==> config.mk <==
export PLATFORM = ihp-sg13g2
export DESIGN_NAME = toeplitz_stream
export DESIGN_NICKNAME = d
export VERILOG_FILES = /design/src/rtl/toeplitz_pkg.sv /design/src/rtl/toeplitz_coef_buf.sv /design/src/rtl/toeplitz_stream.sv
export SDC_FILE = /design/constraint.sdc
export NUM_CORES = 1
export LEC_CHECK = 0
export BUFFER_PORTS_ARGS = -buffer_cell sg13g2_buf_1
export CORE_ASPECT_RATIO = 0.5
export CORE_MARGIN = 22
export CORE_UTILIZATION = 40
export CTS_CLUSTER_DIAMETER = 60
export DETAILED_ROUTE_END_ITERATION = 10
export GPL_TIMING_DRIVEN = 0
export PLACE_DENSITY = 0.6
export REMOVE_ABC_BUFFERS = 1
export SYNTH_ARGS = -nofsm -noshare
export SYNTH_HDL_FRONTEND = slang
export SYNTH_SLANG_ARGS = --single-unit
export TNS_END_PERCENT = 20
==> constraint.sdc <==
create_clock -name clk -period 3.1 [get_ports clk]
set_input_delay 0.155 -clock clk [delete_from_list [all_inputs] [get_ports clk]]
set_output_delay 0.155 -clock clk [all_outputs]
set_load 0.02 [all_outputs]
==> src/rtl/toeplitz_pkg.sv <==
// Shared types and helpers for the streaming Toeplitz matrix builder.
package toeplitz_pkg;

  localparam int DEF_DW = 16;
  localparam int DEF_AW = 8;

  typedef enum logic [2:0] {
    IDLE,
    LOAD,
    DRAIN,
    STREAM,
    DONE
  } state_t;

  // Coefficient index feeding element (i,j): i-j+n-1 in general mode,
  // |i-j| in symmetric mode.
  function automatic int unsigned coef_idx(input int unsigned i,
                                           input int unsigned j,
                                           input int unsigned n,
                                           input logic        sym);
    if (sym) begin
      return (i >= j) ? (i - j) : (j - i);
    end
    return i + n - 1 - j;
  endfunction

endpackage

==> src/rtl/toeplitz_coef_buf.sv <==
// Local coefficient store: K x DW register file, one synchronous write port
// from the load path, one combinational read port for the stream path.
// Contents are deliberately not reset.
module toeplitz_coef_buf #(
  parameter int DW = 16,
  parameter int K  = 15,
  parameter int IW = 4
) (
  input  logic          clk,
  input  logic          we,
  input  logic [IW-1:0] waddr,
  input  logic [DW-1:0] wdata,
  input  logic [IW-1:0] raddr,
  output logic [DW-1:0] rdata
);

  logic [DW-1:0] mem_q [K];

  // Capture load-path data into the addressed slot.
  always_ff @(posedge clk) begin
    if (we && (int'(waddr) < K)) begin
      mem_q[waddr] <= wdata;
    end
  end

  // Combinational read for the stream counters.
  always_comb begin
    rdata = '0;
    if (int'(raddr) < K) begin
      rdata = mem_q[raddr];
    end
  end

endmodule

==> src/rtl/toeplitz_stream.sv <==
// Fetches 2N-1 (or N in symmetric mode) coefficients from a synchronous-read
// memory, then streams the N x N Toeplitz matrix row-major over valid/ready.
// Optional symmetric mode (extra `sym` input) is enabled by defining
// TOEPLITZ_SYMMETRIC_EN.
module toeplitz_stream
  import toeplitz_pkg::*;
#(
  parameter int DW = DEF_DW,
  parameter int AW = DEF_AW,
  parameter int N  = 8,
  localparam int CW = $clog2(N)
) (
  input  logic          clk,
  input  logic          rst_n,
  input  logic          start,
  input  logic [AW-1:0] base_addr,
`ifdef TOEPLITZ_SYMMETRIC_EN
  input  logic          sym,
`endif
  output logic          rd,
  output logic [AW-1:0] addr,
  input  logic [DW-1:0] data,
  output logic [DW-1:0] m_data,
  output logic          m_valid,
  input  logic          m_ready,
  output logic [CW-1:0] m_row,
  output logic [CW-1:0] m_col,
  output logic          m_last,
  output logic          busy,
  output logic          done
);

  localparam int KMAX = 2 * N - 1;
  localparam int KW   = $clog2(KMAX);

  state_t        state_q, state_d;
  logic [AW-1:0] base_q;
  logic          sym_q;
  logic [KW-1:0] k_q;
  logic          rd_q;
  logic [AW-1:0] addr_q;
  logic          wr_en_q;
  logic [KW-1:0] wr_idx_q;
  logic [CW-1:0] row_q, col_q;
  logic [DW-1:0] m_data_q;
  logic          m_valid_q;
  logic          m_last_q;
  logic          done_q;

  logic          sym_in;
  logic [KW-1:0] k_last;
  logic          accept;
  logic          at_end;
  logic [CW-1:0] ni, nj;
  logic [KW-1:0] raddr;
  logic [DW-1:0] rdata;

`ifdef TOEPLITZ_SYMMETRIC_EN
  assign sym_in = sym;
`else
  assign sym_in = 1'b0;
`endif

  assign k_last = sym_q ? KW'(N - 1) : KW'(KMAX - 1);
  assign accept = m_valid_q && m_ready;
  assign at_end = (row_q == CW'(N - 1)) && (col_q == CW'(N - 1));

  // Coordinates of the element to present next; DRAIN primes (0,0).
  always_comb begin
    ni = row_q;
    nj = col_q;
    if (state_q == DRAIN) begin
      ni = '0;
      nj = '0;
    end else if (col_q == CW'(N - 1)) begin
      ni = row_q + CW'(1);
      nj = '0;
    end else begin
      nj = col_q + CW'(1);
    end
  end

  assign raddr = KW'(coef_idx(32'(ni), 32'(nj), 32'(N), sym_q));

  toeplitz_coef_buf #(
    .DW (DW),
    .K  (KMAX),
    .IW (KW)
  ) u_coef_buf (
    .clk   (clk),
    .we    (wr_en_q),
    .waddr (wr_idx_q),
    .wdata (data),
    .raddr (raddr),
    .rdata (rdata)
  );

  // Next-state selection.
  always_comb begin
    state_d = state_q;
    unique case (state_q)
      IDLE:    if (start) state_d = LOAD;
      LOAD:    if (k_q == k_last) state_d = DRAIN;
      DRAIN:   state_d = STREAM;
      STREAM:  if (accept && at_end) state_d = DONE;
      DONE:    state_d = IDLE;
      default: state_d = IDLE;
    endcase
  end

  // State register plus registered read port and stream outputs.
  // Memory data trails rd by one cycle, so writes follow a delayed copy of
  // rd with their own index; the final word lands on the DRAIN edge.
  always_ff @(posedge clk) begin
    if (!rst_n) begin
      state_q   <= IDLE;
      base_q    <= '0;
      sym_q     <= 1'b0;
      k_q       <= '0;
      rd_q      <= 1'b0;
      addr_q    <= '0;
      wr_en_q   <= 1'b0;
      wr_idx_q  <= '0;
      row_q     <= '0;
      col_q     <= '0;
      m_data_q  <= '0;
      m_valid_q <= 1'b0;
      m_last_q  <= 1'b0;
      done_q    <= 1'b0;
    end else begin
      state_q <= state_d;
      done_q  <= 1'b0;
      wr_en_q <= rd_q;
      if (wr_en_q) begin
        wr_idx_q <= wr_idx_q + KW'(1);
      end
      unique case (state_q)
        IDLE: begin
          if (start) begin
            base_q   <= base_addr;
            sym_q    <= sym_in;
            k_q      <= '0;
            rd_q     <= 1'b1;
            addr_q   <= base_addr;
            wr_idx_q <= '0;
          end
        end
        LOAD: begin
          if (k_q == k_last) begin
            rd_q <= 1'b0;
          end else begin
            k_q    <= k_q + KW'(1);
            addr_q <= base_q + AW'(k_q) + AW'(1);
          end
        end
        DRAIN: begin
          m_valid_q <= 1'b1;
          row_q     <= '0;
          col_q     <= '0;
          m_data_q  <= rdata;
          m_last_q  <= 1'b0;
        end
        STREAM: begin
          if (accept) begin
            if (at_end) begin
              m_valid_q <= 1'b0;
              m_last_q  <= 1'b0;
              row_q     <= '0;
              col_q     <= '0;
              done_q    <= 1'b1;
            end else begin
              row_q    <= ni;
              col_q    <= nj;
              m_data_q <= rdata;
              m_last_q <= (ni == CW'(N - 1)) && (nj == CW'(N - 1));
            end
          end
        end
        DONE: begin
        end
        default: begin
        end
      endcase
    end
  end

  assign rd      = rd_q;
  assign addr    = addr_q;
  assign m_data  = m_data_q;
  assign m_valid = m_valid_q;
  assign m_row   = row_q;
  assign m_col   = col_q;
  assign m_last  = m_last_q;
  assign busy    = (state_q != IDLE);
  assign done    = done_q;

endmodule
==> results of run 1 <==
==> layer usage <==
metal | track usage [%] | up-vias | routed length (um)
Metal1 | - | 6255 | -
Metal3 | 14.9 | 204 | 31500
Metal4 | 0.103 | 7 | 1210
Metal2 | 18.7 | 5583 | 31300
Metal5 | 0 | - | 58
==> logic make-up after synthesis <==
kind of cell | count (synthesis) | synth area share [%]
XOR/XNOR | 16 | 0.814
buffers and inverters | 214 | 7.37
multiplexers | 247 | 15.7
flip-flops | 294 | 50.5
other | 1 | 0.0254
AO/OA/AOI/OAI | 317 | 11.1
AND/OR/NAND/NOR | 468 | 14.5
==> synth_stat cells, drive strengths merged (14+ instances only) <==
| master | number | area (um2) |
|---|---|---|
| a21o | 26 | 330 |
| a21oi | 124 | 1130 |
| a221oi | 24 | 348 |
| a22oi | 39 | 423 |
| and2 | 14 | 127 |
| and3 | 20 | 254 |
| buf | 167 | 1850 |
| dfrbpq | 294 | 14400 |
| inv | 47 | 258 |
| mux2 | 247 | 4490 |
| nand2 | 178 | 1310 |
| nand2b | 45 | 419 |
| nand3 | 26 | 236 |
| nand3b | 18 | 229 |
| nand4 | 22 | 240 |
| nor2 | 73 | 533 |
| nor3 | 32 | 298 |
| o21ai | 104 | 943 |
| or4 | 18 | 261 |
==> flip-flops by register name, summed over array words and instances, names as in the netlist, 3 cells and up <==
signal / flops
u_coef_buf.mem_q: 240
m_data: 16
addr: 8
base_q: 8
k_q: 4
wr_idx_q: 4
m_col: 3
m_row: 3
state_q: 3
==> stage by stage <==
| stage | hold WS, ps | utilization [%] | setup WS, ps | area, um2 |
|---|---|---|---|---|
| after global routing | 63.4 | 47.4 | 1.61 | 33100 |
| after detailed placement | 284 | 44.0 | -91.3 | 30700 |
| after CTS | 62.3 | 47.3 | 42.2 | 33100 |
| final | 101 | 47.4 | 228 | 33100 |
| after global placement | 281 | 41.9 | -4630 | 29300 |
| after floorplan | 242 | - | -1370 | 28800 |
==> cell type report <==
| type | instances | area share [%] |
|---|---|---|
| flip-flops and latches | 294 | 43.5 |
| clock buffers | 51 | 6.92 |
| tie cells | 294 | 6.44 |
| multi-input cells | 1048 | 36.3 |
| clock inverters | 5 | 0.104 |
| repair buffers | 269 | 5.94 |
| inverters | 47 | 0.778 |
==> repair_timing <==
action | in CTS | in global routing
pin swaps | 2 | 1
gates resized for setup | 3 | 5
endpoints found under the setup margin | 11 | 15
setup buffers | 3 | 3
==> power by group through the flow <==
stage / sequential (W) / combinational (W) / clock [W]
floorplan: 0.00542 / 0.000252 / 0
global placement: 0.00542 / 0.000397 / 0
detailed placement: 0.00542 / 0.000430 / 0
CTS: 0.00538 / 0.000434 / 0.00363
global route: 0.00539 / 0.000487 / 0.00377
finish: 0.00538 / 0.000435 / 0.00361
==> worst min path at each step <==
stage / start / to / slack [ps] / cells after the start
2_1_floorplan: rst_n / base_q[0] / 240 / 1
3_3_place_gp: addr[5] / addr[5] / 280 / 2
3_5_place_dp: addr[5] / addr[5] / 280 / 2
4_1_cts: base_addr[5] / base_q[5] / 60 / 3
5_1_grt: base_addr[5] / base_q[5] / 60 / 3
6_report: base_addr[5] / base_q[5] / 100 / 3
==> critical path, cell delays in order, from the launching register on <==
cell and delay (ps):
dfrbpq_1 190, buf_2 140, buf_1 150, buf_1 160
inv_1 60, buf_1 140, buf_1 210, nor4_1 80
or4_1 260, buf_1 110, buf_2 160, nand4_1 100
buf_1 270, buf_1 280, nor2_1 70, or4_1 240
o21ai_1 110
==> flow_metrics.env, run 1 <==
export IMPL_vias=12000
export IMPL_grt_pass1_wl_um=94200
export IMPL_worstSetupPathType="register to register"
export IMPL_holdCritPathClass="primary input to register"
export IMPL_yosysWarnings=1
export IMPL_antenna_cells=0
export IMPL_row_count=49
export IMPL_final_cells=2008
export IMPL_finClkSkew_ps=6.87
export IMPL_drv_fanout=0
export IMPL_grt_max_degree=9
export IMPL_seqPwrFrac_pct=57.1
export IMPL_tap_cells=0
export IMPL_antenna_found_initial=0
export IMPL_wl_um=64100
export IMPL_synth_distinct_cells=39
export IMPL_setup_viol=0
export IMPL_initial_core_util_pct=40.8
export IMPL_ys_ff_latch=294
export IMPL_layout_common_cells="dfrbpq_1, tiehi, buf_1, mux2_1, nand2_1"
export IMPL_io_buffers=62
export IMPL_track_usage_pct=8.35
export IMPL_cts_buffer_depth=3
export IMPL_cp_end_kind="register"
export IMPL_placedCellCount=1946
export IMPL_clkSinkCount=294
export IMPL_fin_crit_sh_pct=92.7
export IMPL_intPower_w=0.00787
export IMPL_worst_slew_pin_slew_ps=544
export IMPL_ctsHoldBuffers=0
export IMPL_crit_path_end="m_data[2]"
export IMPL_clkLatencyLatePin_ps=270
export IMPL_leakage_nw=2470
export IMPL_gp_congestion=0.470
export IMPL_switching_share_pct=16.5
export IMPL_drv_slew=0
export IMPL_syn_inst=1557
export IMPL_combPwrFrac_pct=4.6
export IMPL_io_pins=63
export IMPL_r2r_setup_slack_ps=230
export IMPL_hpwl_um=49200
export IMPL_cp_arrival_ps=3010
export IMPL_drive_above_1_share_pct=3.93
export IMPL_dieArea_um2=98200
export IMPL_final_antenna_net_count=0
export IMPL_timing_critical_path_from="m_row[1]"
export IMPL_wire_per_inst_um=31.9
export IMPL_synth_seq_area_share_pct=50.5
export IMPL_grt_ovfl_total=0
export IMPL_clk_pin_slew_worst_paths_ps=20
export IMPL_num_fill_cells=4015
export IMPL_hold_viol=0
export IMPL_synth_ff_type="dfrbpq_1"
export IMPL_power_w=0.00943
export IMPL_die_w_um=422
export IMPL_rr_worst_depth=16
export IMPL_drv_cap=0
export IMPL_htreeDepth=3
export IMPL_netlist_area_um2=28500
export IMPL_syn_avg_cell_area_um2=18.3
export IMPL_slew_headroom_pct=78.3
export IMPL_status="completed"
export IMPL_cp_required_ps=3240
export IMPL_setup_tns_ps=0
export IMPL_max_freq_mhz=348
export IMPL_regToRegEndpoint="m_data[2]"
export IMPL_rr_startpoint="m_row[1]"
export IMPL_worstPathMaxFanout=8
export IMPL_rsz0062_at_grt="false"
export IMPL_drt_iter0_markers=651
export IMPL_irDropWorstVdd_mv=6.33
export IMPL_core_um2=69900
export IMPL_ff_latch_area_um2=14400
export IMPL_drt_first_pass_iters=5
export IMPL_die_height_um=233
export IMPL_syn_to_final_growth_pct=16.0
export IMPL_first_global_vias=12400
export IMPL_numCtsBuffers=48
export IMPL_tritoncts="built"
export IMPL_fin_crit_ps=2870
export IMPL_p_sw_w=0.00156
export IMPL_multi_input_area_um2=12000
export IMPL_root_buffer="buf_16"
export IMPL_nets=2030
export IMPL_cp_start_kind="register"
export IMPL_drc_errors=0
export IMPL_powerDensity_nw_per_um2=285
export IMPL_p_clk_share_pct=38.3
export IMPL_drt_vias_per_instance=6.00
No activity file was read; power rests on OpenSTA's default activity.
==> run 2, diff against run 1 <==
Settings changed: MAX_ROUTING_LAYER from default to Metal4, PLACE_DENSITY 0.6 to default, PLACE_DENSITY_LB_ADDON from default to 0.15.
==> flow_metrics.env, run 2 (synthesis gave the netlist of run 1 again) <==
export IMPL_regToRegEndpoint="m_data[14]"
export IMPL_leakage_nw=2450
export IMPL_drive_above_1_share_pct=3.94
export IMPL_io_buffers=62
export IMPL_antenna_cells=0
export IMPL_hold_end="base_q[5]"
export IMPL_antenna_found_initial=0
export IMPL_clkSinkCount=294
export IMPL_rr_startpoint="m_row[1]"
export IMPL_slew_headroom_pct=68.7
export IMPL_grt_ovfl_total=0
export IMPL_wl_um=65000
export IMPL_root_buffer="buf_16"
export IMPL_cp_arrival_ps=3020
export IMPL_rsz0062_at_grt="false"
export IMPL_drv_cap=0
export IMPL_tritoncts="built"
export IMPL_wl_metal3_um=32200
export IMPL_gp_congestion=0.572
export IMPL_die_w_um=422
export IMPL_cp_required_ps=3250
export IMPL_powerDensity_nw_per_um2=283
export IMPL_final_cells=2006
export IMPL_nets=2028
export IMPL_row_count=49
export IMPL_drt_first_pass_iters=5
export IMPL_holdCritPathClass="primary input to register"
export IMPL_hold_viol=0
export IMPL_fin_crit_sh_pct=92.4
export IMPL_critPathSlowestCell="or4_1"
export IMPL_die_height_um=233
export IMPL_finClkSkew_ps=6.22
export IMPL_largest_reg_flops=240
export IMPL_numCtsBuffers=47
export IMPL_track_usage_pct=11.8
export IMPL_path_delay_family="buffers and inverters"
export IMPL_r2r_setup_slack_ps=240
export IMPL_final_antenna_net_count=0
export IMPL_rr_worst_depth=15
export IMPL_pre_cts_ws_ps=-48.2
export IMPL_tap_cells=0
export IMPL_drc_errors=0
export IMPL_vias=11900
export IMPL_drt_iter0_markers=554
export IMPL_syn_to_final_growth_pct=15.9
export IMPL_drt_vias_per_instance=5.95
export IMPL_setup_viol=0
export IMPL_grt_max_degree=9
export IMPL_setup_tns_ps=0
export IMPL_drv_slew=0
export IMPL_clk_pin_slew_worst_paths_ps=20
export IMPL_ctsHoldBuffers=0
export IMPL_top_register="u_coef_buf.mem_q"
export IMPL_max_stage_delay_ps=260
export IMPL_initial_core_util_pct=40.8
export IMPL_min_from="base_addr[5]"
export IMPL_route_metal4_wl_um=1170
export IMPL_max_freq_mhz=349
export IMPL_timing_critical_path_cells="buf_1, buf_1, inv_1, buf_1, buf_1, nor4_1, or4_1, buf_1, buf_1, nand2_2, buf_2, buf_2, o21ai_1, a221oi_1, a21o_1"
export IMPL_worstSetupPathType="register to register"
export IMPL_htreeDepth=3
export IMPL_cts_buffer_depth=3
export IMPL_placedCellCount=1948
export IMPL_layout_common_cells="dfrbpq_1, tiehi, buf_1, mux2_1, nand2_1"
export IMPL_core_um2=69900
export IMPL_dieArea_um2=98200
export IMPL_clkLatencyLatePin_ps=270
export IMPL_grt_pass1_wl_um=96000
export IMPL_metal2Wirelength_um=31600
export IMPL_cp_start_kind="register"
export IMPL_worstPathMaxFanout=8
export IMPL_irDropWorstVdd_mv=6.37
export IMPL_path_buf_inv=9
export IMPL_worst_slew_pin_slew_ps=784
export IMPL_holdWs_ps=95.6
export IMPL_io_pins=63
export IMPL_cp_end_kind="register"
export IMPL_hpwl_um=49300
export IMPL_first_global_vias=12600
export IMPL_cp_common_cell="buf_1"
export IMPL_setup_ws_ps=237
export IMPL_drv_fanout=0
export IMPL_hold_depth=3
export IMPL_status="completed"
export IMPL_wire_per_inst_um=32.4
export IMPL_fin_crit_ps=2860
[run 2: power breakdown]
group,internal [W],total [W],switching [W]
combinational,0.000168,0.000435,0.000267
clock,0.00233,0.00353,0.00120
sequential,0.00532,0.00538,0.0000604
total,0.00782,0.00934,0.00152
[run 2: worst max path at each step]
stage / slack, ps / depth (start not counted) / start / endpoint
2_1_floorplan: -1370 / 7 / m_row[0] / m_data[14]
3_3_place_gp: -4870 / 7 / m_row[0] / m_data[14]
3_5_place_dp: -50 / 14 / m_row[1] / m_data[14]
4_1_cts: 6 / 15 / m_row[1] / m_data[14]
5_1_grt: 40 / 15 / m_row[1] / m_data[14]
6_report: 240 / 15 / m_row[1] / m_data[14]
[run 2: layout make-up]
type	count	area, um2
Fill cell	4082	36800
Sequential cell	294	14400
Clock buffer	50	2250
Multi-Input combinational cell	1048	12000
Timing Repair Buffer	268	1970
Tie cell	294	2130
Clock inverter	5	30.8
Inverter	47	258
[run 2: worst min-delay path: cells and delay by family]
kind            cells  cell delay (ps)
buf+inv             1               70
simple gates        1               50
compound gates      1               60
[run 2: timing repair]
action                                  CTS  global route
setup buffers                             2             1
endpoints found under the setup margin   15            16
pin swaps                                 1             1
resized for setup                         2             9
[run 2: per-layer routing]
| layer | vias up | part of all wire, % | track usage [%] |
|---|---|---|---|
| Metal2 | 5494 | 49 | 19.1 |
| Metal4 | 0 | 1.8 | 0.0215 |
| Metal3 | 185 | 50 | 15.5 |
| Metal5 | - | 0 | - |
| Metal1 | 6249 | - | - |
[run 2: stage by stage]
step | instance area, um2 | utilization [%] | total power, W
floorplan | 28800 | - | 0.00567
global placement | 29300 | 41.9 | 0.00582
detailed placement | 30700 | 44.0 | 0.00585
CTS | 33000 | 47.3 | 0.00938
global route | 33100 | 47.3 | 0.00959
finish | 33100 | 47.3 | 0.00934
==> run 3, diff against run 2 <==
Clock period 3.1 ns to 3.5 ns, I/O delays scaled along.
==> flow_metrics.env, run 3 (synthesis gave the netlist of run 1 again) <==
export IMPL_max_stage_delay_ps=540
export IMPL_fin_crit_ps=3180
export IMPL_hpwl_um=49300
export IMPL_rsz0062_at_grt="false"
export IMPL_syn_to_final_growth_pct=15.7
export IMPL_setup_viol=0
export IMPL_wire_per_inst_um=32.5
export IMPL_htreeDepth=3
export IMPL_power_w=0.00828
export IMPL_drive_above_1_share_pct=3.34
export IMPL_worstSetupPathType="register to register"
export IMPL_worstPathMaxFanout=8
export IMPL_root_buffer="buf_16"
export IMPL_row_count=49
export IMPL_cp_arrival_ps=3300
export IMPL_top_register="u_coef_buf.mem_q"
export IMPL_antenna_found_initial=0
export IMPL_grt_ovfl_total=0
export IMPL_route_metal4_wl_um=1110
export IMPL_cts_buffer_depth=3
export IMPL_cts_setup_buffers=0
export IMPL_wl_um=65000
export IMPL_drc_errors=0
export IMPL_clkLatencyLatePin_ps=270
export IMPL_clkSinkCount=294
export IMPL_slew_headroom_pct=70.2
export IMPL_metal2Wirelength_um=31700
export IMPL_leakage_nw=2460
export IMPL_drv_fanout=0
export IMPL_final_cells=2003
export IMPL_clk_pin_slew_worst_paths_ps=20
export IMPL_grt_pass1_wl_um=96000
export IMPL_vias=12000
export IMPL_drv_cap=0
export IMPL_initial_core_util_pct=40.8
export IMPL_irDropWorstVdd_mv=5.67
export IMPL_r2r_setup_slack_ps=320
export IMPL_status="completed"
export IMPL_drt_first_pass_iters=5
export IMPL_io_buffers=62
export IMPL_wl_metal3_um=32200
export IMPL_finClkSkew_ps=8.53
export IMPL_first_global_vias=12600
export IMPL_gp_congestion=0.572
export IMPL_worst_slew_pin_slew_ps=748
export IMPL_track_usage_pct=11.8
export IMPL_holdCritPathClass="primary input to register"
export IMPL_dieArea_um2=98200
export IMPL_antenna_cells=0
export IMPL_cts_resized=0
export IMPL_setup_tns_ps=0
export IMPL_critPathSlowestCell="a221oi_1"
export IMPL_largest_reg_flops=240
export IMPL_grt_max_degree=9
export IMPL_cp_start_kind="register"
export IMPL_drt_iter0_markers=564
export IMPL_ctsHoldBuffers=0
export IMPL_powerDensity_nw_per_um2=251
export IMPL_final_antenna_net_count=0
export IMPL_tritoncts="built"
export IMPL_cp_end_kind="register"
export IMPL_numCtsBuffers=47
export IMPL_cp_required_ps=3620
export IMPL_holdWs_ps=115
export IMPL_max_freq_mhz=314
export IMPL_hold_viol=0
export IMPL_placedCellCount=1948
export IMPL_io_pins=63
export IMPL_timing_critical_path_cells="buf_1, buf_1, buf_1, nand2b_1, o21ai_1, a221oi_1, buf_1, a21o_1, buf_1, buf_1, a21oi_1, or4_1, o21ai_1"
export IMPL_nets=2025
export IMPL_layout_common_cells="dfrbpq_1, tiehi, buf_1, mux2_1, nand2_1"
export IMPL_core_um2=69900
export IMPL_num_fill_cells=4081
export IMPL_die_w_um=422
export IMPL_tap_cells=0
export IMPL_die_height_um=233
export IMPL_fin_crit_sh_pct=90.9
export IMPL_cp_common_cell="buf_1"
export IMPL_drv_slew=0
export IMPL_drt_vias_per_instance=5.99
[run 3: area by class of cell]
cell class | instances | area [um2] | area share, %
tie cells | 294 | 2130 | 6.46
clock inverters | 5 | 30.8 | 0.0934
flip-flops and latches | 294 | 14400 | 43.6
inverters | 47 | 258 | 0.780
multi-input cells | 1048 | 12000 | 36.4
clock buffers | 50 | 2250 | 6.80
repair buffers | 265 | 1920 | 5.82
[run 3: per-layer routing]
| metal | track usage, % | vias to the layer above | part of all wire [%] |
|---|---|---|---|
| Metal5 | - | - | 0 |
| Metal4 | 0.0215 | 0 | 1.7 |
| Metal3 | 15.4 | 194 | 50 |
| Metal2 | 19.1 | 5548 | 49 |
| Metal1 | - | 6246 | - |
[run 3: path summary, 6_finish.rpt]
path / startpoint / to / cells past startpoint
hold / removal: base_addr[5] / base_q[5] / 3
setup reg to reg: m_row[1] / m_data[6] / 13
setup / recovery: m_row[1] / m_data[6] / 13
hold reg to reg: addr[5] / addr[5] / 2
[run 3: through the flow]
stage          util, %  area (um2)  setup slack (ps)
6_report          47.3       33000               320
5_1_grt           47.3       33000               106
4_1_cts           47.3       33000               315
3_5_place_dp      44.0       30700               352
3_3_place_gp      41.9       29300             -4470
2_1_floorplan        -       28800              -970
[run 3: report_power, final]
part	switching (W)	internal (W)
sequential	0.0000535	0.00471
clock	0.00106	0.00206
combinational	0.000236	0.000149
total	0.00135	0.00692
[run 3: critical path, delay by kind of cell (launching register included)]
family / cells / cell delay (ps)
DFF: 1 / 160
AOI/OAI and AO/OA: 5 / 1090
and+or+nand+nor: 2 / 320
buffers and inverters: 6 / 1450
